**src/rtl/traffic_conflict_monitor.sv**
```systemverilog
// traffic_conflict_monitor: checks controller lamp outputs against signalling rules and latches the first violation
module traffic_conflict_monitor #(
  parameter int MIN_YELLOW = 1,
  parameter int MIN_ALLRED = 1,
  parameter int CNT_W      = 8
) (
  input  logic             clk,
  input  logic             reset,
  input  logic             flash,
  input  logic             NSG,
  input  logic             NSY,
  input  logic             NSR,
  input  logic             EWG,
  input  logic             EWY,
  input  logic             EWR,
  output logic             fault,
  output logic [2:0]       fault_code,
  output logic             fault_pulse,
  output logic             force_flash,
  output logic [CNT_W-1:0] cycles_done
);
  localparam int YW = $clog2(MIN_YELLOW + 1);
  localparam int AW = $clog2(MIN_ALLRED + 1);
  localparam logic [2:0] G = 3'b100, Y = 3'b010, R = 3'b001;
  localparam logic [5:0] ALL_RED = 6'b001001;
  logic [5:0] lamps, prev;
  logic [2:0] ns, ew, pns, pew, code;
  logic prev_valid, prev_fl;
  logic [YW-1:0] ycnt_ns, ycnt_ew;
  logic [AW-1:0] ar_cnt;
  logic conflict, bad_lamp, bad_seq, short_y, clr, bad_flash, ew_done;
  function automatic logic onehot(input logic [2:0] x);
    return x == G || x == Y || x == R;
  endfunction
  function automatic logic legal(input logic [2:0] p, input logic [2:0] c);
    return p == c || (p == G && c == Y) || (p == Y && c == R) || (p == R && c == G);
  endfunction
  assign lamps = {NSG, NSY, NSR, EWG, EWY, EWR};
  assign ns = lamps[5:3];
  assign ew = lamps[2:0];
  assign pns = prev[5:3];
  assign pew = prev[2:0];
  assign force_flash = fault;
  always_comb begin
    conflict  = (NSG | NSY) & (EWG | EWY);
    bad_lamp  = !onehot(ns) || !onehot(ew);
    bad_seq   = prev_valid && (!legal(pns, ns) || !legal(pew, ew));
    short_y   = prev_valid && ((pns == Y && ns == R && ycnt_ns < YW'(MIN_YELLOW)) ||
                               (pew == Y && ew == R && ycnt_ew < YW'(MIN_YELLOW)));
    clr       = ar_cnt < AW'(MIN_ALLRED) && ((ns == G && !(prev_valid && pns == G)) ||
                                             (ew == G && !(prev_valid && pew == G)));
    bad_flash = !(lamps == 6'b0 || lamps == ALL_RED) || (prev_fl && lamps == prev);
    ew_done   = !flash && prev_valid && pew == Y && ew == R;
    code      = conflict ? 3'd1 : flash ? (bad_flash ? 3'd6 : 3'd0) : bad_lamp ? 3'd2 :
                bad_seq ? 3'd3 : short_y ? 3'd4 : clr ? 3'd5 : 3'd0;
  end
  always_ff @(posedge clk) begin
    if (reset) begin
      fault       <= 1'b0;
      fault_code  <= 3'd0;
      fault_pulse <= 1'b0;
      cycles_done <= '0;
      prev        <= '0;
      prev_valid  <= 1'b0;
      prev_fl     <= 1'b0;
      ycnt_ns     <= '0;
      ycnt_ew     <= '0;
      ar_cnt      <= AW'(MIN_ALLRED);
    end else begin
      prev        <= lamps;
      prev_valid  <= !flash;
      prev_fl     <= flash;
      ycnt_ns     <= ns != Y ? '0 : ycnt_ns == YW'(MIN_YELLOW) ? ycnt_ns : ycnt_ns + YW'(1);
      ycnt_ew     <= ew != Y ? '0 : ycnt_ew == YW'(MIN_YELLOW) ? ycnt_ew : ycnt_ew + YW'(1);
      // flash clears the all-red history so a green after flash needs fresh clearance
      ar_cnt      <= (flash || lamps != ALL_RED) ? '0 : ar_cnt == AW'(MIN_ALLRED) ? ar_cnt : ar_cnt + AW'(1);
      fault_pulse <= !fault && code != 3'd0;
      if (!fault && code != 3'd0) begin
        fault      <= 1'b1;
        fault_code <= code;
      end
      if (ew_done && cycles_done != '1) cycles_done <= cycles_done + CNT_W'(1);
    end
  end
endmodule

```
**config.mk**
```make
export PLATFORM = asap7
export DESIGN_NAME = traffic_conflict_monitor
export DESIGN_NICKNAME = d
export VERILOG_FILES = /design/src/rtl/traffic_conflict_monitor.sv
export SDC_FILE = /design/constraint.sdc
export NUM_CORES = 1
export LEC_CHECK = 0
export ABC_CLOCK_PERIOD_IN_PS = 310
export BUFFER_PORTS_ARGS = -buffer_cell BUFx4_ASAP7_75t_R
export CORE_MARGIN = 1
export CORE_UTILIZATION = 45
export CORNER = TC
export DETAILED_ROUTE_END_ITERATION = 16
export HOLD_SLACK_MARGIN = 15.0
export PLACE_DENSITY = 0.8
export RECOVER_POWER = 25
export SLEW_MARGIN = 20
export SYNTH_ARGS = -nofsm -noshare
export SYNTH_HDL_FRONTEND = slang
export SYNTH_SLANG_ARGS = --single-unit
```
**constraint.sdc**
```tcl
# times in ps, capacitances in fF
create_clock -name clk -period 310 [get_ports clk]
set_input_delay 31 -clock clk [delete_from_list [all_inputs] [get_ports clk]]
set_output_delay 31 -clock clk [all_outputs]
set_load 10 [all_outputs]
```
==> summary.txt, run 1 <==
Timing
  • # setup viols final: 0
  • Final period util: 99.3%
  • Max-slew violations: 0
  • Max frequency: 3250 MHz
  • Final min period: 308 ps
  • Fin worst setup slack: 2.20 ps
  • Slew @ Worst Pin: 66.3 ps
  • Skew final: 6.42 ps
  • Unrepaired setup endpoints after global routing: yes
  • Rel. slew slack: 79.3%
  • Final hold vios: 0

Worst setup path
  • Reg2Reg Launch Point: prev[2]
  • R2r endpoint: fault_code[2]
  • Reg2Reg Depth: 7
  • Worst setup SP type: flop
  • Arrival @ worst endpoint: 351 ps
  • Data required time at the worst endpoint: approximately 350 ps
  • Worst Path Max Fanout: 6
  • Critical path endpoint category: flop
  • Worst setup path class: flop to flop
  • R2R setup slack: about 2.2 ps

Clock tree
  • Resize count post-CTS: 0
  • Register clock-pin slew on the reported worst setup and hold paths: ~46 ps
  • Clock buffer depth: 2
  • CTS Sinks: 24
  • CTS tree: done
  • H-tree depth: 1
  • Root buffer cell: BUFx2
  • TritonCTS Buffers: 3
  • Worst skew pair latency: approximately 53 ps

Floorplanning
  • Die Span X: 9.02 um
  • Initial Util: 47.2%
  • Die Footprint: 81.4 um^2
  • Io pins: 23
  • Die span in y: 9.02 um
  • Core Area: ~47 um^2
  • Rows: 25

Yosys
  • Warning count from the yosys run: 1
  • Syn_nets: between 150 and 200
  • Top-count cell post-synth: INVx1
  • Synth Flop Type: DFFHQNx1
  • Synth cell types: 30
  • Avg Cell Area, Syn: around 0.12 um^2
  • Syn Std Cell Area: 22.2 um^2
  • Yosys top cell by area: DFFHQNx1
  • Sequential element share of the synthesized area: a little under a third
  • Syn Inst Count: 184
  • Most instantiated cells after synthesis: INVx1 (30), DFFHQNx1 (24), OR3x1 (15)
  • Async set-reset flop share out of synthesis: 0%
  • Dominant cells by area after synthesis: DFFHQNx1 (32%), XNOR2x2 (7.9%), INVx1 (5.9%)
  • Synth Register Bits: 24
  • Top-area cell type share of the netlist area: 31.5%

Drt
  • Final routed DRC violation total: 0
  • First drt pass iteration count: 2
  • Final wirelength: 362 um
  • Via density: between 5 and 6
  • Vias: 1600
  • 1st-iter DRT viols: 4
  • DR WL/cell: approximately 1.3 um
  • DRT M2 WL: 141 um
  • M4 wire length: around 32 um
  • M3 wire length: 177 um
  • Antenna-violating nets left: 0
  • Top Metal Used: M5

Placement
  • Dpl ws: 0.970 ps
  • Dpl hpwl: 290 um
  • Gp weighted congestion: ~0.49
  • # port buffers: 22

Layout
  • NumNets Final: 233
  • Final-layout fill cell count: 254
  • Syn-to-layout area delta: 21.8%
  • Antenna diodes: 0
  • Share of layout cells above drive strength 1: 41.3%

Worst hold path
  • WHS Path Cells: 3
  • Worst Hold End: prev[5]
  • Hold_sp: NSG
  • Worst hold path class: input pin to flop

Global routing
  • Vias in the first global route: 1471
  • First-pass GRT wire length: 601 um
  • Largest net degree at the start of global routing: 15
  • Gr ovfl total: 0
  • Total GRT Usage: between 5 and 6%

Power
  • Worst VDD drop: 1.73 mV
  • Total power: 0.000189 W
  • Pwr/cell area: between 7000 and 8000 nW/um^2
  • LEAKAGE: roughly 24 nW

Flow run
  • Max_cap viols: 0

Run status
  • Outcome: completed
[layout by cell type (no fill, tap or decap), drive strengths merged]
| cell | netlist | routed |
|---|---|---|
| AND2 | 11 | 11 |
| AND3 | 9 | 9 |
| AND4 | 1 | 1 |
| AND5 | 4 | 4 |
| AO21 | 4 | 4 |
| AO211 | 1 | 1 |
| AO22 | 1 | 1 |
| AO221 | 1 | 1 |
| AOI21 | 4 | 4 |
| AOI211 | 1 | 1 |
| BUF | 12 | 50 |
| DFFHQN | 24 | 24 |
| INV | 30 | 31 |
| NAND2 | 8 | 8 |
| NOR2 | 12 | 12 |
| NOR3 | 1 | 1 |
| OA21 | 6 | 6 |
| OA211 | 3 | 3 |
| OA31 | 1 | 1 |
| OAI21 | 6 | 6 |
| OAI22 | 1 | 1 |
| OR2 | 5 | 5 |
| OR3 | 15 | 15 |
| OR4 | 8 | 8 |
| OR5 | 3 | 3 |
| XNOR2 | 12 | 12 |
[routing by layer]
| metal | track usage, % | vias to the layer above |
|---|---|---|
| M3 | 12.2 | 63 |
| M7 | 0 | - |
| M4 | 1.88 | 13 |
| M2 | 12.4 | 835 |
| M1 | - | 689 |
| M5 | 2.07 | 0 |
| M6 | 0 | 0 |
[repair_timing]
action	4_1_cts	5_1_grt
hold buffers	8	1
setup buffers	0	1
setup endpoints to repair	0	5
endpoints found under the hold margin	12	1
[sequential cells by signal, indices dropped and copies added (netlist names)]
register and count:
cycles_done 8, ycnt_ns 1, prev_fl 1, fault_pulse 1
prev_valid 1, fault 1, fault_code 3, ar_cnt 1
ycnt_ew 1, prev 6
[stage by stage]
| stage | cells | instance area (um^2) | util [%] | setup TNS [ps] | hold WS, ps |
|---|---|---|---|---|---|
| after floorplan | 184 | 22.2 | - | -12.8 | 50.9 |
| after global placement | 259 | 26.0 | 55.3 | 0 | 60.5 |
| after detailed placement | 259 | 26.0 | 55.3 | 0 | 60.4 |
| after CTS | 271 | 26.9 | 57.2 | 0 | 15.4 |
| after global routing | 273 | 27.0 | 57.5 | -17.2 | 15.1 |
| final | 273 | 27.0 | 57.5 | 0 | 16.7 |
[power breakdown]
group | total (W) | switching [W] | internal (W)
registers | 0.0000971 | 0.00000337 | 0.0000937
logic | 0.0000505 | 0.0000260 | 0.0000244
clock network | 0.0000419 | 0.0000304 | 0.0000115
total | 0.000189 | 0.0000598 | 0.000130
[worst max-delay path: stages, from the launching register on]
cell	delay, ps
DFFHQNx1	73
XNOR2x2	42
OR3x1	28
OA211x2	36
AO22x2	36
OAI21x1	20
AND4x1	36
AO221x2	29
[cell type report]
| class | count | area [um^2] | share of cell area (%) |
|---|---|---|---|
| clock buffers | 3 | 0.219 | 0.809 |
| flip-flops and latches | 24 | 7.00 | 25.9 |
| inverters | 30 | 1.31 | 4.85 |
| repair buffers | 47 | 4.29 | 15.8 |
| clock inverters | 1 | 0.0729 | 0.270 |
| well taps | 50 | 1.46 | 5.39 |
| multi-input cells | 118 | 12.7 | 47.0 |
[worst max path at each step]
stage / from / end / slack (ps) / cells after the start
floorplan: prev[0] / fault_code[2] / -12 / 8
global placement: EWG / cycles_done[6] / 4 / 8
detailed placement: EWG / cycles_done[6] / 1 / 8
CTS: prev[2] / fault_code[2] / 2 / 7
global route: prev[2] / fault_code[2] / -6 / 7
finish: prev[2] / fault_code[2] / 2 / 7
[cells by family after synthesis]
kind of cell,count (synthesis),share of synthesized area (%)
buffers and inverters,42,11.3
flip-flops,24,31.5
XOR/XNOR,12,8.73
AND/OR/NAND/NOR,77,32.4
AO/OA/AOI/OAI,29,16.0
Power figures use the tool's default switching activity.
==> inputs of run 2 (changes only) <==
--- a/config.mk
+++ b/config.mk
@@ -7,6 +7,7 @@
 export LEC_CHECK = 0
 export ABC_CLOCK_PERIOD_IN_PS = 310
 export BUFFER_PORTS_ARGS = -buffer_cell BUFx4_ASAP7_75t_R
+export CORE_ASPECT_RATIO = 1.75
 export CORE_MARGIN = 1
 export CORE_UTILIZATION = 45
 export CORNER = TC
==> run 2 against run 1 <==
  * The flow now finishes with violations (setup timing)
  * Combinational power about the same
  * Maximum frequency down 0.76%
  * Critical endpoint unchanged
  * Sequential share of layout area down 0.36 points
  * Design area up 1.4%
  * Worst setup slack worse by 2.4 ps
  * Wire length up 8.8%
  * Clock power up 4.8%
==> summary.txt, run 2 (same netlist as run 1, synthesis figures left out) <==
Worst setup path
  • Family with the most delay on the worst path: compound AO/OA/AOI/OAI gates
  • R2r endpoint: fault_code[2]
  • R2R setup slack: -0.2 ps (-2 ps)
  • Crit path cell chain: XNOR2x2 -> OR3x1 -> OA211x2 -> AO22x2 -> OAI21x1 -> AND4x1 -> AO221x2
  • Data required time at the worst endpoint: 352 ps (about the same)
  • Max stage delay cell, worst path: DFFHQNx1
  • CP peak stage delay: 72 ps (about the same)
  • Critical path endpoint category: flop
  • Worst setup path class: flop to flop
  • Worst setup SP type: flop
  • Arrival @ worst endpoint: 352 ps (about the same)
  • Crit path buf inv count: 0 (unchanged)
  • Worst Path Max Fanout: 6 (unchanged)
  • Reg2Reg Launch Point: prev[2]
  • Reg2Reg Depth: 7 (unchanged)

Timing
  • Max-slew violations: 0 (unchanged)
  • Fin worst setup slack: -0.160 ps (-2.36 ps)
  • Slew @ Worst Pin: 66.1 ps (-0.207 ps)
  • Skew final: 3.78 ps (-2.64 ps)
  • Final hold vios: 0 (unchanged)
  • Final period util: 100% (+0.76 points)
  • Final min period: 310 ps (+2.36 ps)
  • Unrepaired setup endpoints after global routing: yes
  • # setup viols final: 1 (+1)
  • Max frequency: 3220 MHz (-0.76%)
  • Fin Setup TNS: -0.160 ps (-0.160 ps)
  • Rel. slew slack: 79.3% (about the same)
  • Hold slack: 17.9 ps (+1.21 ps)

Clock tree
  • CTS Sinks: 24 (unchanged)
  • CTS tree: done
  • Post-CTS setup buffers: 0 (unchanged)
  • Resize count post-CTS: 0 (unchanged)
  • H-tree depth: 1 (unchanged)
  • Clock buffer depth: 2 (unchanged)
  • Register clock-pin slew on the reported worst setup and hold paths: 42 ps (-5 ps)
  • Worst skew pair latency: 49 ps (-4 ps)
  • Root buffer cell: BUFx2
  • TritonCTS Buffers: 3 (unchanged)

Drt
  • DR WL/cell: 1.36 um (+2.8%)
  • Via density: 5.48 (-6.4%)
  • First drt pass iteration count: 2 (unchanged)
  • Final wirelength: 394 um (+8.8%)
  • DRT M2 WL: 116 um (-18%)
  • Vias: 1585 (-0.94%)
  • Final routed DRC violation total: 0 (unchanged)
  • 1st-iter DRT viols: 13 (+9)
  • Antenna-violating nets left: 0 (unchanged)
  • M3 wire length: 238 um (+34%)
  • M4 wire length: 22 um (-31%)

Layout
  • Share of layout cells above drive strength 1: 40.7% (-0.53 points)
  • Syn-to-layout area delta: 23.5%
  • Final Instance Area: 27.4 um^2 (+1.4%)
  • Largest reg by FF count: cycles_done
  • Biggest regs: cycles_done x8, prev x6, fault_code x3
  • Antenna diodes: 0 (unchanged)
  • Max reg flops: 8 (unchanged)
  • Commonest cells after routing, fill and taps aside: INVx1 (30), DFFHQNx1 (24), BUFx4 (22)
  • Post-layout util: 57.0% (-0.48 points)
  • NumNets Final: 231 (-0.86%)
  • Commonest non-fill, non-tap cell in the layout: INVx1

Floorplanning
  • Initial Util: 46.2% (-1.0 points)
  • Die Footprint: 82.6 um^2 (+1.4%)
  • Io pins: 23 (unchanged)
  • Core Area: 48.1 um^2 (+2.3%)
  • Die span in y: 11.3 um (+25%)
  • Die Span X: 7.31 um (-19%)
  • Rows: 34 (+36%)

Placement
  • Dpl hpwl: 323 um (+11%)
  • Gp weighted congestion: 0.515 (+4.0%)
  • # port buffers: 22 (unchanged)
  • Post-DP Area: 26.5 um^2 (+1.7%)
  • Dpl ws: 1.12 ps (+0.153 ps)

Worst hold path
  • WHS Path Cells: 3 (unchanged)
  • Hold_sp: reset
  • Worst Hold End: fault
  • Worst hold path class: input pin to flop

Global routing
  • Total GRT Usage: 6.26% (+0.36 points)
  • Busiest grt layer: M3
  • M3 GRT Util: 16.1% (+3.9 points)
  • M2 Use GR: 9.42% (-3.0 points)
  • Gr ovfl total: 0 (unchanged)
  • Largest net degree at the start of global routing: 14 (-1)
  • Vias in the first global route: 1628 (+11%)
  • First-pass GRT wire length: 653 um (+8.7%)
  • M4 usage: 1.21% (-0.67 points)

Power
  • LEAKAGE: 23.8 nW (-0.83%)
  • Pwr/cell area: 6980 nW/um^2 (-0.31%)
  • Worst VDD drop: 2.80 mV (+62%)

Flow run
  • Max_cap viols: 0 (unchanged)

Run status
  • Failing checks: setup timing
  • Outcome: finished, violations left
==> run 2: cell count changes in the layout (fill, tap and decap cells not counted), sizes merged <==
cell	previous run	this run
BUF	50	49
INV	31	30
==> run 2: power breakdown <==
part / leakage, nW / total [W] / switching, W / internal, W
Combinational: 18.1 / 0.0000507 / 0.0000267 / 0.0000240
Clock: 0.341 / 0.0000439 / 0.0000280 / 0.0000159
Sequential: 5.38 / 0.0000969 / 0.00000312 / 0.0000937
==> run 2: worst max path at each step <==
stage                       start            end  slack (ps)  cells after the start
after floorplan           prev[0]  fault_code[2]         -12                      8
after global placement    prev[2]  fault_code[2]           6                      7
after detailed placement  prev[2]  fault_code[2]           1                      7
after CTS                 prev[2]  fault_code[2]           2                      7
after global routing      prev[2]  fault_code[2]          -7                      7
final                     prev[2]  fault_code[2]        -0.2                      7
==> run 2: through the flow <==
step | total power, W | instances
after floorplan | 0.000142 | 184
after global placement | 0.000150 | 276
final | 0.000191 | 289
after detailed placement | 0.000150 | 276
after CTS | 0.000193 | 289
after global routing | 0.000197 | 289
==> run 2: area by class of cell <==
| class | count | area, um^2 |
|---|---|---|
| clock buffers | 4 | 0.335 |
| well taps | 68 | 1.98 |
| fillers | 274 | 20.7 |
| multi-input cells | 118 | 12.7 |
| flip-flops and latches | 24 | 7.00 |
| inverters | 30 | 1.31 |
| repair buffers | 45 | 4.10 |
==> run 2: repair_timing <==
action	in CTS	in global routing
endpoints found under the hold margin	11	0
hold buffers	9	0
endpoints found under the setup margin	0	4
==> run 2: worst register-to-register path: stages (launching register included) <==
cell	delay (ps)
DFFHQNx1	72
XNOR2x2	42
OR3x1	29
OA211x2	37
AO22x2	37
OAI21x1	21
AND4x1	37
AO221x2	30
==> run 2: metal layers <==
layer / vias up / part of all wire [%]
M2: 826 / 29
M7: - / 0
M3: 61 / 60
M5: 0 / 4.1
M6: 0 / 0
M4: 14 / 5.6
M1: 684 / -
==> inputs of run 3 (changes only) <==
--- a/config.mk
+++ b/config.mk
@@ -5,6 +5,7 @@
 export SDC_FILE = /design/constraint.sdc
 export NUM_CORES = 1
 export LEC_CHECK = 0
+export ABC_AREA = 1
 export ABC_CLOCK_PERIOD_IN_PS = 310
 export BUFFER_PORTS_ARGS = -buffer_cell BUFx4_ASAP7_75t_R
 export CORE_ASPECT_RATIO = 1.75
==> run 3 against run 2 <==
  * The run now ends clean
  * Register-to-register slack better by 12 ps
  * Global-route usage down 0.68 points
  * Worst setup slack better by 12 ps
  * Clock power down 2%
  * Sequential power up 0.5%
  * Largest cell class unchanged
  * Hold slack worse by 1.0 ps
  * Clock skew up 1.2 ps
  * Final cell count down 6.2%
==> summary.txt, run 3 <==
Run status
  • Outcome: completed

Clock tree
  • CTS Sinks: 24 (unchanged)
  • Resize count post-CTS: 0 (unchanged)
  • Clock buffer depth: 2 (unchanged)
  • TritonCTS Buffers: 3 (unchanged)
  • H-tree depth: 1 (unchanged)
  • Register clock-pin slew on the reported worst setup and hold paths: 40 ps (-2 ps)
  • CTS tree: done
  • Root buffer cell: BUFx2
  • Worst skew pair latency: 50 ps (about the same)

Layout
  • Final-layout fill cell count: 229 (-16%)
  • Max reg flops: 8 (unchanged)
  • Share of layout cells above drive strength 1: 35.3% (-5.5 points)
  • NumNets Final: 217 (-6.1%)
  • Commonest non-fill, non-tap cell in the layout: INVx1
  • Biggest regs: cycles_done x8, prev x6, fault_code x3
  • Antenna diodes: 0 (unchanged)
  • Syn-to-layout area delta: 25.7%
  • Commonest cells after routing, fill and taps aside: INVx1 (30), NOR2x1 (24), DFFHQNx1 (24)
  • Multi-input gate area: 11.9 um^2 (-6.7%)
  • Largest reg by FF count: cycles_done
  • Final Instance Area: 26.0 um^2 (-5.3%)
  • Reg area: 7.00 um^2 (unchanged)

Placement
  • Post-DP Area: 24.6 um^2 (-7.1%)
  • Dpl hpwl: 271 um (-16%)
  • # port buffers: 22 (unchanged)
  • Gp weighted congestion: 0.538 (+4.5%)

Yosys
  • Syn Std Cell Area: 20.7 um^2 (-6.9%)
  • Async set-reset flop share out of synthesis: 0% (unchanged)
  • Synth Register Bits: 24 (unchanged)
  • Yosys top cell by area: DFFHQNx1
  • Dominant cells by area after synthesis: DFFHQNx1 (34%), NOR2x1 (10%), NAND3x1 (8.5%)
  • Most instantiated cells after synthesis: INVx1 (31), DFFHQNx1 (24), NOR2x1 (24)
  • Avg Cell Area, Syn: 0.122 um^2 (+0.77%)
  • Sequential element share of the synthesized area: 33.9% (+2.3 points)
  • Top-count cell post-synth: INVx1
  • Syn Inst Count: 170 (-7.6%)
  • Synth cell types: 24 (-20%)
  • Top-area cell type share of the netlist area: 33.9% (+2.3 points)
  • Syn_nets: 179 (-7.3%)
  • Synth Flop Type: DFFHQNx1
  • Warning count from the yosys run: 1 (unchanged)

Drt
  • Antenna-violating nets left: 0 (unchanged)
  • First drt pass iteration count: 2 (unchanged)
  • Final wirelength: 322 um (-18%)
  • Vias: 1367 (-14%)
  • DR WL/cell: 1.19 um (-13%)
  • 1st-iter DRT viols: 9 (-4)
  • Final routed DRC violation total: 0 (unchanged)
  • Via density: 5.04 (-8.0%)

Power
  • LEAKAGE: 21.7 nW (-8.6%)
  • Pwr/cell area: 7240 nW/um^2 (+3.7%)
  • Worst VDD drop: 3.38 mV (+21%)
  • Total power: 0.000188 W (-1.7%)

Worst hold path
  • WHS Path Cells: 3 (unchanged)
  • Worst hold path class: input pin to flop
  • Worst Hold End: prev[2]
  • Hold_sp: EWG

Worst setup path
  • Arrival @ worst endpoint: 333 ps (-20 ps)
  • Worst Path Max Fanout: 5 (-1)
  • Reg2Reg Depth: 11 (+4)
  • Data required time at the worst endpoint: 344 ps (-8 ps)
  • R2r endpoint: fault_code[0]
  • Worst setup path class: flop to flop
  • Critical path endpoint category: flop
  • R2R setup slack: 12 ps (+12 ps)
  • Worst setup SP type: flop
  • Reg2Reg Launch Point: prev[1]

Timing
  • Max-slew violations: 0 (unchanged)
  • Unrepaired setup endpoints after global routing: yes
  • Slew @ Worst Pin: 60.0 ps (-6.14 ps)
  • Rel. slew slack: 81.3% (+1.9 points)
  • Final period util: 96.3% (-3.8 points)
  • Final hold vios: 0 (unchanged)
  • Final min period: 298 ps (-11.8 ps)
  • Max frequency: 3350 MHz (+3.9%)
  • Skew final: 4.95 ps (+1.17 ps)
  • # setup viols final: 0 (-1)

Floorplanning
  • Core Area: 43.9 um^2 (-8.8%)
  • Die span in y: 11.0 um (-2.9%)
  • Rows: 32 (-5.9%)
  • Io pins: 23 (unchanged)
  • Initial Util: 47.1% (+0.96 points)
  • Die Span X: 7.12 um (-2.6%)
  • Die Footprint: 78.1 um^2 (-5.4%)

Global routing
  • M3 GRT Util: 13.4% (-2.7 points)
  • Total GRT Usage: 5.58% (-0.68 points)
  • First-pass GRT wire length: 563 um (-14%)
  • M4 usage: 1.62% (+0.41 points)
  • M2 Use GR: 9.07% (-0.34 points)
  • Busiest grt layer: M3
  • Vias in the first global route: 1438 (-12%)
  • Largest net degree at the start of global routing: 18 (+4)
  • Gr ovfl total: 0 (unchanged)

Flow run
  • Max_cap viols: 0 (unchanged)
==> run 3: stage by stage <==
stage                     TNS (ps)  worst slack, ps  hold slack (ps)  std cells  util, %
after floorplan                  0             15.4             28.4        170        -
after global placement           0             13.0             55.9        253     56.1
after detailed placement         0             8.32             56.0        253     56.1
after CTS                        0             3.95             16.5        268     58.6
after global routing         -2.33            -1.73             15.5        271     59.2
final                            0             11.6             16.9        271     59.2
==> run 3: power breakdown <==
part	switching, W	internal [W]	leakage [nW]
registers	0.00000334	0.0000940	5.38
clock network	0.0000271	0.0000159	0.341
logic	0.0000284	0.0000194	16.0
==> run 3: per-layer routing <==
layer	routed length, um	vias up
M1	-	599
M2	102	724
M3	190	31
M4	16	13
M5	12	0
M6	0	0
M7	0	-
==> run 3: cell type report <==
cell class	count	share of cell area, %
Multi-Input combinational cell	108	45.6
Sequential cell	24	26.9
Timing Repair Buffer	36	12.7
Tap cell	64	7.18
Inverter	35	6.23
Clock buffer	4	1.29
==> run 3: cells by family after synthesis <==
family / count (synthesis) / share of synthesized area, %
and+or+nand+nor: 73 / 36.9
buffers and inverters: 38 / 8.82
AOI/OAI and AO/OA: 29 / 15.8
DFF: 24 / 33.9
xor gates and xnor gates: 6 / 4.65
==> run 3: worst max path at each step <==
stage              startpoint        endpoint  slack, ps  cells past startpoint
2_1_floorplan  cycles_done[2]  cycles_done[1]         15                     10
3_3_place_gp          prev[1]   fault_code[1]         13                     11
3_5_place_dp          prev[1]   fault_code[2]          8                     11
4_1_cts               prev[1]   fault_code[1]          4                     11
5_1_grt               prev[1]   fault_code[0]         -2                     11
6_report              prev[1]   fault_code[0]         12                     11
==> run 3: worst max-delay path, stage by stage, from the launching register on <==
cell and delay [ps]:
DFFHQNx1 71, INVx1 16, NAND3x1 26, NOR2x2 20, NOR2x1 17, NAND3x1 13
AOI21x1 21, OR2x2 27, OAI21x1 12, OAI21x1 32, NAND2x1 16, AOI21x1 13
==> run 3: what timing repair did <==
action	4_1_cts	5_1_grt
hold endpoints to repair	15	0
setup buffers	0	3
hold buffers	11	0
endpoints found under the setup margin	0	3
